[src/rtl/pipe_ctrl_pkg.sv]
// ============================================================================
// Module  : pipe_ctrl_pkg
// Brief   : Shared stall-cause and sequencer state encodings for the pipeline
// Revision: 1.0
// ============================================================================
`default_nettype none

package pipe_ctrl_pkg;

    localparam logic [1:0] CAUSE_NONE     = 2'd0;
    localparam logic [1:0] CAUSE_LOADUSE  = 2'd1;
    localparam logic [1:0] CAUSE_REDIRECT = 2'd2;
    localparam logic [1:0] CAUSE_MEMWAIT  = 2'd3;

    // State encodings double as the stall_cause value reported a cycle later.
    typedef enum logic [1:0] {
        ST_RUN       = CAUSE_NONE,
        ST_LU_BUBBLE = CAUSE_LOADUSE,
        ST_REDIRECT  = CAUSE_REDIRECT,
        ST_MEM_WAIT  = CAUSE_MEMWAIT
    } state_t;

endpackage

`default_nettype wire

[src/rtl/hazard_ctrl_sat_counter.sv]
// ============================================================================
// Module  : sat_counter
// Brief   : Up-counter with synchronous clear that sticks at all-ones
// Revision: 1.0
// ============================================================================
`default_nettype none

module sat_counter #(
    parameter int WIDTH = 16
) (
    input  logic             clk,
    input  logic             clr,
    input  logic             inc,
    output logic [WIDTH-1:0] count
);

    logic [WIDTH-1:0] count_q;
    logic [WIDTH-1:0] count_d;

    always_comb begin
        count_d = count_q;
        if (clr) begin
            count_d = '0;
        end else if (inc && (count_q != '1)) begin
            count_d = count_q + 1'b1;
        end
    end

    always_ff @(posedge clk) begin
        count_q <= count_d;
    end

    assign count = count_q;

endmodule

`default_nettype wire

[src/rtl/hazard_ctrl.sv]
// ============================================================================
// Module  : hazard_ctrl
// Brief   : 5-stage pipeline sequencer: load-use bubbles, redirect squash,
//           memory freeze, memory-wait watchdog and stall/flush counters
// Revision: 1.0
// ============================================================================
`default_nettype none

module hazard_ctrl
    import pipe_ctrl_pkg::*;
#(
    parameter int REGADDR_WIDTH      = 4,
    parameter bit ZERO_REG_HARDWIRED = 1'b1,
    parameter int MEM_TIMEOUT        = 64,
    parameter int CNT_WIDTH          = 16
) (
    input  logic                     clk,
    input  logic                     reset,
    input  logic [REGADDR_WIDTH-1:0] id_rs,
    input  logic [REGADDR_WIDTH-1:0] id_rt,
    input  logic                     id_uses_rs,
    input  logic                     id_uses_rt,
    input  logic                     ex_mem_read,
    input  logic [REGADDR_WIDTH-1:0] ex_dest,
    input  logic                     ex_redirect,
    input  logic                     mem_busy,
    output logic                     pc_write,
    output logic                     if_id_write,
    output logic                     if_id_flush,
    output logic                     id_ex_flush,
    output logic                     id_ex_hold,
    output logic                     ex_mem_hold,
    output logic [1:0]               stall_cause,
    output logic                     mem_timeout,
    output logic [CNT_WIDTH-1:0]     stall_cnt,
    output logic [CNT_WIDTH-1:0]     flush_cnt
);

    localparam int         WD_W     = $clog2(MEM_TIMEOUT + 1);
    localparam logic [WD_W-1:0] WD_LIMIT = WD_W'(MEM_TIMEOUT);

    state_t            state_q;
    state_t            state_d;
    logic [WD_W-1:0]   wd_q;
    logic [WD_W-1:0]   wd_d;
    logic              timeout_q;
    logic              timeout_d;

    logic              lu_hazard;
    logic              stall_inc;
    logic              flush_inc;

    always_comb begin
        lu_hazard = ex_mem_read
                  && ((id_uses_rs && (id_rs == ex_dest)) || (id_uses_rt && (id_rt == ex_dest)))
                  && !(ZERO_REG_HARDWIRED && (ex_dest == '0));
    end

    // Pipeline controls follow the current inputs so they act in the same cycle.
    always_comb begin
        pc_write    = 1'b1;
        if_id_write = 1'b1;
        if_id_flush = 1'b0;
        id_ex_flush = 1'b0;
        id_ex_hold  = 1'b0;
        ex_mem_hold = 1'b0;
        state_d     = ST_RUN;
        if (reset) begin
            pc_write    = 1'b0;
            if_id_write = 1'b0;
            if_id_flush = 1'b1;
            id_ex_flush = 1'b1;
        end else if (mem_busy) begin
            pc_write    = 1'b0;
            if_id_write = 1'b0;
            id_ex_hold  = 1'b1;
            ex_mem_hold = 1'b1;
            state_d     = ST_MEM_WAIT;
        end else if (ex_redirect) begin
            if_id_flush = 1'b1;
            id_ex_flush = 1'b1;
            state_d     = ST_REDIRECT;
        end else if (lu_hazard) begin
            pc_write    = 1'b0;
            if_id_write = 1'b0;
            id_ex_flush = 1'b1;
            state_d     = ST_LU_BUBBLE;
        end
    end

    always_comb begin
        wd_d = '0;
        if (mem_busy) begin
            wd_d = (wd_q == WD_LIMIT) ? wd_q : wd_q + 1'b1;
        end
        timeout_d = timeout_q || (wd_d == WD_LIMIT);
    end

    always_ff @(posedge clk) begin
        if (reset) begin
            state_q   <= ST_RUN;
            wd_q      <= '0;
            timeout_q <= 1'b0;
        end else begin
            state_q   <= state_d;
            wd_q      <= wd_d;
            timeout_q <= timeout_d;
        end
    end

    assign stall_cause = state_q;
    assign mem_timeout = timeout_q;

    // pc_write is already low in reset, so the reset qualifier keeps those cycles out.
    assign stall_inc = !reset && !pc_write;
    assign flush_inc = !reset && !mem_busy && ex_redirect;

    sat_counter #(
        .WIDTH (CNT_WIDTH)
    ) u_stall_cnt (
        .clk   (clk),
        .clr   (reset),
        .inc   (stall_inc),
        .count (stall_cnt)
    );

    sat_counter #(
        .WIDTH (CNT_WIDTH)
    ) u_flush_cnt (
        .clk   (clk),
        .clr   (reset),
        .inc   (flush_inc),
        .count (flush_cnt)
    );

endmodule

`default_nettype wire

[config.mk]
export PLATFORM = ihp-sg13g2
export DESIGN_NAME = hazard_ctrl
export DESIGN_NICKNAME = d
export VERILOG_FILES = /design/src/rtl/pipe_ctrl_pkg.sv /design/src/rtl/hazard_ctrl_sat_counter.sv /design/src/rtl/hazard_ctrl.sv
export SDC_FILE = /design/constraint.sdc
export NUM_CORES = 1
export LEC_CHECK = 0
export BUFFER_PORTS_ARGS = -buffer_cell sg13g2_buf_2
export CAP_MARGIN = 10
export CORE_MARGIN = 20
export CORE_UTILIZATION = 40
export CTS_BUF_LIST = sg13g2_buf_2
export CTS_CLUSTER_DIAMETER = 40
export DETAILED_ROUTE_END_ITERATION = 12
export GPL_TIMING_DRIVEN = 0
export SLEW_MARGIN = 20
export SYNTH_ARGS = -nofsm -noshare
export SYNTH_HDL_FRONTEND = slang
export SYNTH_SLANG_ARGS = --single-unit
[constraint.sdc]
create_clock -name clk -period 1.9 [get_ports clk]
set_input_delay 0.57 -clock clk [delete_from_list [all_inputs] [get_ports clk]]
set_output_delay 0.57 -clock clk [all_outputs]
set_load 0.1 [all_outputs]
[ihp-sg13g2_excerpts/config.mk]
# Excerpt of ihp-sg13g2/config.mk
# A value set with ?= is a default, which the design's own settings replace.
export DONT_USE_CELLS += \
sg13g2_lgcp_1 \
sg13g2_sighold \
sg13g2_slgcp_1 \
sg13g2_dfrbp_2
export CORE_MARGIN ?= 17.5
export PLACE_DENSITY ?= 0.65
export MIN_ROUTING_LAYER    ?= Metal2
export MAX_ROUTING_LAYER    ?= Metal5
[ihp-sg13g2_excerpts/tech.lef]
# Excerpt of ihp-sg13g2/lef/sg13g2_tech.lef
LAYER Metal1
  TYPE ROUTING ;
  DIRECTION HORIZONTAL ;
  PITCH 0.42 ;
  WIDTH 0.16 ;
END Metal1
LAYER Metal2
  TYPE ROUTING ;
  DIRECTION VERTICAL ;
  PITCH 0.48 ;
  WIDTH 0.20 ;
END Metal2
LAYER Metal3
  TYPE ROUTING ;
  DIRECTION HORIZONTAL ;
  PITCH 0.42 ;
  WIDTH 0.20 ;
END Metal3
LAYER Metal4
  TYPE ROUTING ;
  DIRECTION VERTICAL ;
  PITCH 0.48 ;
  WIDTH 0.20 ;
END Metal4
LAYER Metal5
  TYPE ROUTING ;
  DIRECTION HORIZONTAL ;
  PITCH 0.42 ;
  WIDTH 0.20 ;
END Metal5
# Excerpt of ihp-sg13g2/lef/sg13g2_stdcell.lef
SITE CoreSite
  CLASS CORE ;
  SIZE 0.48 BY 3.78 ;
END CoreSite
[ihp-sg13g2_excerpts/setRC.tcl]
# Excerpt of ihp-sg13g2/setRC.tcl
# kohm/um and pF/um, for estimates until the routed wires are extracted.
set_layer_rc -layer Metal2 -resistance 2.53519E-03 -capacitance 1.69121E-04
set_layer_rc -layer Metal3 -resistance 1.54329E-03 -capacitance 1.82832E-04
set_layer_rc -layer Metal4 -resistance 6.31424E-04 -capacitance 1.66454E-04
set_layer_rc -layer Metal5 -resistance 6.84051E-04 -capacitance 8.57431E-05
set_wire_rc -signal -resistance 2.07259E-03 -capacitance 1.73072E-04
set_wire_rc -clock -resistance 2.48603E-03 -capacitance 1.44812E-04
[ihp-sg13g2_excerpts/cells.lib]
/* Parts of the Liberty data used for synthesis and timing (excerpt, values as in the source). It
   holds, for a selection of cell families, the type with the most total area after synthesis. It
   also covers part of the worst setup path after layout. Delay tables are given for some arcs of
   that path, cut to the rows and columns near its slews and loads. Where several tables fit an
   arc's edges, the slowest sets its delay; tables that set no delay on this path are left out.
   Everything else is left out. */
/* ihp-sg13g2/lib/sg13g2_stdcell_typ_1p20V_25C.lib */
library (sg13g2_stdcell_typ_1p20V_25C) {
  delay_model : table_lookup;
  capacitive_load_unit (1,pf);
  leakage_power_unit : "1pW";
  time_unit : "1ns";
  voltage_unit : "1V";
  input_threshold_pct_fall : 50;
  input_threshold_pct_rise : 50;
  nom_temperature : 25;
  nom_voltage : 1.2;
  output_threshold_pct_fall : 50;
  output_threshold_pct_rise : 50;
  slew_lower_threshold_pct_fall : 20;
  slew_lower_threshold_pct_rise : 20;
  slew_upper_threshold_pct_fall : 80;
  slew_upper_threshold_pct_rise : 80;
  operating_conditions (sg13g2_stdcell_typ_1p20V_25C) {
    process : 1;
    temperature : 25;
    voltage : 1.2;
  }
  lu_table_template (TIMING_DELAY_7x7ds1) {
    variable_1 : input_net_transition;
    variable_2 : total_output_net_capacitance;
  }
  cell (sg13g2_a21oi_1) {
    area : 9.072;
    cell_leakage_power : 114.477;
    pin (Y) {
      direction : "output";
      function : "!((A1*A2)+B1)";
    }
    pin (A1) {
      direction : "input";
      capacitance : 0.00301392;
    }
    pin (A2) {
      direction : "input";
      capacitance : 0.00304949;
    }
    pin (B1) {
      direction : "input";
      capacitance : 0.00287829;
    }
  }
  cell (sg13g2_a22oi_1) {
    area : 10.8486;
    pin (Y) {
      direction : "output";
      function : "!((A1*A2)+(B1*B2))";
      timing () {
        related_pin : "B1";
        timing_sense : negative_unate;
        timing_type : combinational;
        when : "(A1 * !A2)";
        cell_fall (TIMING_DELAY_7x7ds1) {
          index_1 ("0.0966, 0.174");
          index_2 ("0.001, 0.0234, 0.039");
          values ( \
            "0.0650739, 0.169775, 0.234439", \
            "0.0807496, 0.201356, 0.269038" \
          );
        }
      }
    }
    pin (A1) {
      direction : "input";
      capacitance : 0.00310361;
    }
    pin (A2) {
      direction : "input";
      capacitance : 0.00309569;
    }
    pin (B1) {
      direction : "input";
      capacitance : 0.00303787;
    }
    pin (B2) {
      direction : "input";
      capacitance : 0.00301539;
    }
  }
  cell (sg13g2_buf_8) {
    area : 23.5872;
    pin (X) {
      direction : "output";
      function : "A";
      timing () {
        related_pin : "A";
        timing_sense : positive_unate;
        timing_type : combinational;
        cell_fall (TIMING_DELAY_7x7ds1) {
          index_1 ("0.0186, 0.0966");
          index_2 ("0.001, 0.1872");
          values ( \
            "0.0630408, 0.128584", \
            "0.100198, 0.166951" \
          );
        }
      }
    }
    pin (A) {
      direction : "input";
      capacitance : 0.00856578;
    }
  }
  cell (sg13g2_dfrbpq_1) {
    area : 48.9888;
    cell_leakage_power : 510.516;
    pin (Q) {
      direction : "output";
      function : "IQ";
    }
    pin (CLK) {
      direction : "input";
      capacitance : 0.00276968;
    }
    pin (D) {
      direction : "input";
      capacitance : 0.00141962;
    }
    pin (RESET_B) {
      direction : "input";
      capacitance : 0.00508666;
    }
    ff (IQ,IQN) {
      clear : "RESET_B'";
      clocked_on : "CLK";
      next_state : "D";
    }
  }
  cell (sg13g2_inv_4) {
    area : 10.8864;
    pin (Y) {
      direction : "output";
      function : "!(A)";
      timing () {
        related_pin : "A";
        timing_sense : negative_unate;
        timing_type : combinational;
        cell_fall (TIMING_DELAY_7x7ds1) {
          index_1 ("0.0186, 0.0966");
          index_2 ("0.001, 0.0936");
          values ( \
            "0.0162646, 0.0721143", \
            "0.0319803, 0.117677" \
          );
        }
      }
    }
    pin (A) {
      direction : "input";
      capacitance : 0.0112211;
    }
  }
  cell (sg13g2_nor2_1) {
    area : 7.2576;
    cell_leakage_power : 82.9235;
    pin (Y) {
      direction : "output";
      function : "!(A+B)";
    }
    pin (A) {
      direction : "input";
      capacitance : 0.00304068;
    }
    pin (B) {
      direction : "input";
      capacitance : 0.00291906;
    }
  }
  cell (sg13g2_nor4_2) {
    area : 21.7728;
    pin (Y) {
      direction : "output";
      function : "!(A+B+C+D)";
      timing () {
        related_pin : "A";
        timing_sense : negative_unate;
        timing_type : combinational;
        cell_rise (TIMING_DELAY_7x7ds1) {
          index_1 ("0.0186, 0.0966");
          index_2 ("0.001, 0.0468");
          values ( \
            "0.111204, 0.386114", \
            "0.13666, 0.41212" \
          );
        }
      }
    }
    pin (A) {
      direction : "input";
      capacitance : 0.00575888;
    }
    pin (B) {
      direction : "input";
      capacitance : 0.00571716;
    }
    pin (C) {
      direction : "input";
      capacitance : 0.00567206;
    }
    pin (D) {
      direction : "input";
      capacitance : 0.00553397;
    }
  }
  cell (sg13g2_xor2_1) {
    area : 14.5152;
    cell_leakage_power : 184.817;
    pin (X) {
      direction : "output";
      function : "(A^B)";
      timing () {
        related_pin : "A";
        timing_sense : positive_unate;
        timing_type : combinational;
        when : "!B";
        cell_fall (TIMING_DELAY_7x7ds1) {
          index_1 ("0.0186, 0.0966, 0.174");
          index_2 ("0.001, 0.0234");
          values ( \
            "0.0876569, 0.14919", \
            "0.116582, 0.179129", \
            "0.136023, 0.200303" \
          );
        }
      }
    }
    pin (A) {
      direction : "input";
      capacitance : 0.00574527;
    }
    pin (B) {
      direction : "input";
      capacitance : 0.00513561;
    }
  }
}
# Cells and area after synthesis, for the excerpt's cell types
[synth_cells_by_type]
columns = ["cell_type", "count", "total_area_um2"]
rows = [
  ["dfrbpq_1", 42, 2057.5],
  ["nor2_1", 30, 217.7],
  ["xor2_1", 14, 203.2],
  ["a21oi_1", 22, 199.6],
  ["buf_8", 3, 70.8],
  ["nor4_2", 1, 21.8],
  ["a22oi_1", 1, 10.8],
  ["types not in the excerpt (25)", 172, 1763.6],
  ["total", 285, 4545.0],
]

# Slew, load and delay along the final worst setup path
# With extracted wires. A load is pins plus wire; the timer also models wire resistance, so a delay can differ from the table's value at that load.
[layout_launch]
path_type = "input port to output port"
port_arrival_ns = 0.5700
[layout_arcs]
columns = ["cell_type", "arc", "edge_in_out", "wire_delay_in_ns", "input_transition_ns", "fanout", "load_pF", "cell_delay_ns", "t_out_ns"]
rows = [
  ["buf_16", "A->X", "fall->fall", 0.0003, 0.0006, 1, 0.0064, 0.0555, 0.6258],
  ["xor2_1", "A->X", "fall->fall", 0.0001, 0.0166, 1, 0.0078, 0.1056, 0.7315],
  ["nor4_2", "A->Y", "fall->rise", 0.0001, 0.0630, 2, 0.0104, 0.1819, 0.9135],
  ["a22oi_1", "B1->Y", "rise->fall", 0.0002, 0.1448, 1, 0.0054, 0.0975, 1.0112],
  ["buf_2", "A->X", "fall->fall", 0.0001, 0.0755, 2, 0.0142, 0.1054, 1.1166],
  ["buf_8", "A->X", "fall->fall", 0.0002, 0.0352, 2, 0.0092, 0.0738, 1.1906],
  ["o21ai_1", "A1->Y", "fall->rise", 0.0001, 0.0197, 2, 0.0077, 0.1141, 1.3048],
  ["buf_2", "A->X", "rise->rise", 0.0001, 0.1098, 1, 0.0126, 0.1158, 1.4206],
  ["inv_4", "A->Y", "rise->fall", 0.0001, 0.0396, 2, 0.0232, 0.0356, 1.4563],
  ["buf_16", "A->X", "fall->fall", 0.0004, 0.0265, 1, 0.0187, 0.0700, 1.5267],
  ["buf_16", "A->X", "fall->fall", 0.0002, 0.0198, 1, 0.1057, 0.0811, 1.6081],
]
[layout_capture]
arrival_time_ns = 1.6104
t_required_ns = 1.3300
setup_slack_ns = -0.2804

==> results.md <==
* Die Ht at 147 um
* Max-fanout violation count at 0
* Number of port buffers at 57
* Drt via density at 5.57
* Final setup fails at 4
* Number of core rows at 27
* Area of the multi-input gates at 2300 um^2
* Pwr/cell area at 284 nW/um^2
* Most common cell in the netlist: dfrbpq_1
* Hold WC Path Type: flip-flop to flip-flop
* Top sig layer: Metal4
* Antenna violations before repair at 0
* Post-Syn Instances at 285
* Cts bufs inserted at 9
* Clk sink count at 42
* RSZ-0062 raised after global routing: true
* Endpoints failing hold at 0
* Cells after DPL at 396
* Layout Nets at 447
* Ys Warns at 1
* Worst slew margin at 87.4%
* DRT Wirelength at 9810 um
* Slowest CP cell: nor4_2
* Most frequent cells after synthesis: dfrbpq_1, nor2_1, a21oi_1
* Layout cell share with drive strength beyond 1 at 22.0%
* Ant diodes at 0
* Maximum vdd drop at 0.00402 V
* Final cell count without fillers at 432
* Avg Inst Size Synth at 15.9 um^2
* Die width at 147 um
* Vias after detailed routing at 2406
* CP Class: primary input to output port
* Status: complete, but fails checks
* Synth Register Bits at 42
* Delay-heaviest family, CP: buffers and inverters
* P_leak at 327 nW
* Final min period at 2.18 ns
* Largest net degree at the start of global routing at 9
* Synth-to-Final Area Change at 34.4%
* Final period utilization at 115%
* Setup slack after layout at -0.280 ns
* Total Power at 1.73 mW
* Routed Antenna Nets at 0
* Buf+Inv Stages, Crit Path at 7
* CTS tree: built
* Failing checks: setup timing
* Gr usage total at 6.33%
* Nature of the critical path endpoint: output port
* Critical path, cell by cell: buf_16 > xor2_1 > nor4_2 > a22oi_1 > buf_2 > buf_8 > o21ai_1 > buf_2 > inv_4 > buf_16 > buf_16
* WP depth at 11
* Vias in the first global route at 2390
* WL Metal3 at 4040 um
* Total of max-cap violations at 0
* Die ar. at 21500 um^2
* WL Metal2 at 5290 um
* Detailed-route DRC error count at 0
* Drt pass-1 iters at 4
* Data arrival, critical path at 1.61 ns
* Register area share after synthesis at 45.3%
* # IOs at 60
* Clock tree buffer depth at 2
* Max-slew violations at 0
* Worst R2R Path Depth at 7
* Clock-pin slew on the worst setup and hold paths at 0.07 ns
* Share of the synthesized area in the top cell type at 45.3%
* Initial Util at 42.0%
* GP Congestion at 0.497
* WL per Instance at 22.7 um
* Yosys cell types at 32
* Largest area contributor in the netlist: dfrbpq_1
* HPWL after DPL at 7320 um
* CTS H-tree lvls at 3
* WL Metal4 at 481 um
* Crit Path Max Fanout at 2
* DP Area at 5540 um^2
* Register area at 2060 um^2
* N_taps at 0
* Mapped Area at 4550 um^2
* # hold bufs at CTS at 0
* GR Overflow Total at 0
* WP data required at 1.33 ns
* Hold path depth at 2
* Core box area at 10800 um^2
* # fillers at 614
* Final Skew at 0.00641 ns
* Synth top area cells: dfrbpq_1, nor2_1, xor2_1
* Dpl ws at -0.501 ns
* Worst-Margin Slew at 0.316 ns
* Worst Setup Start Kind: primary input
* Number of DRC markers in iteration 0 at 163
* Worst skew pair latency at 0.26 ns
* First-pass GRT wire length at 15400 um
* FMAX at 0.459 GHz
* Clk root buf: buf_2
* Synth Flop Type: dfrbpq_1
* Fin area at 6110 um^2
* Max incr delay on CP at 0.18 ns
* CP dominant cell by count: buf_16
[final timing paths]
path	end	slack, ns	from
worst max-delay path	pc_write	-0.28	id_rt[1]
worst min-delay path	u_flush_cnt.count[15]	0.33	u_flush_cnt.count[15]
worst max register to register	u_stall_cnt.count[1]	0.44	u_stall_cnt.count[9]
worst min register to register	u_flush_cnt.count[15]	0.33	u_flush_cnt.count[15]
[through the flow]
stage                     util [%]  TNS [ns]  hold WS (ns)
after CTS                     55.2     -1.02         0.334
after global routing          56.4     -1.23         0.363
after floorplan                  -    -0.167         0.308
after detailed placement      51.2     -2.68         0.312
after global placement        50.3     -1.20         0.314
final                         56.4    -0.993         0.327
[what timing repair did]
item | 4_1_cts | 5_1_grt
endpoints found under the hold margin | 0 | 0
pin swaps | 5 | 7
setup buffers | 19 | 5
setup endpoints to repair | 6 | 7
gates resized for setup | 23 | 13
[layout by cell type (no fill, tap or decap), types with 5 or more instances in the layout]
cell       n
o21ai_1   11
tiehi     42
xnor2_1   12
nand4_1   16
nand3_1   17
or4_1      5
nor2b_1    8
a21oi_1   21
buf_1     37
nor3_1     6
buf_2     63
buf_8      7
or3_1      8
and4_1     7
nand2_1   10
buf_16     6
xor2_1    14
and2_1    10
nor2_1    30
or2_1      6
dfrbpq_1  42
inv_1     14
[registers in the layout, indices dropped and copies added (netlist names)]
name and cells:
u_flush_cnt.count 16, u_stall_cnt.count 16, mem_timeout 1, wd_q 7, stall_cause 2
[final cells by class]
class | count | share of cell area [%]
clock inverters | 6 | 0.535
plain buffers | 17 | 3.62
multi-input cells | 214 | 37.7
repair buffers | 91 | 16.9
inverters | 11 | 1.25
clock buffers | 9 | 1.34
tie cells | 42 | 4.99
flip-flops and latches | 42 | 33.7
[report_power, final]
part	total (mW)	internal, mW	switching [mW]
logic	0.218	0.0878	0.130
clock network	0.312	0.103	0.208
registers	1.20	1.20	0.00887
total	1.73	1.39	0.347
[cells by family (layout without fill, tap and decap cells)]
logic type | count (synthesis) | after routing | share of synthesized area, %
AND/OR/NAND/NOR | 144 | 144 | 30.8
flip-flops | 42 | 42 | 45.3
AO/OA/AOI/OAI | 40 | 40 | 8.66
buffers and inverters | 28 | 134 | 5.19
XOR/XNOR | 26 | 26 | 8.30
multiplexers | 4 | 4 | 1.60
other | 1 | 42 | 0.160
[routing by layer]
metal | vias to the layer above | global-route usage, %
Metal1 | 1279 | -
Metal2 | 1062 | 16.6
Metal3 | 65 | 9.23
Metal4 | 0 | 0.430
Metal5 | - | 0
[tightest hold or removal path, stage by stage, from the launching register on]
cell,delay [ns]
dfrbpq_1,0.20
inv_1,0.04
a21oi_1,0.05
Power figures use the tool's default switching activity.
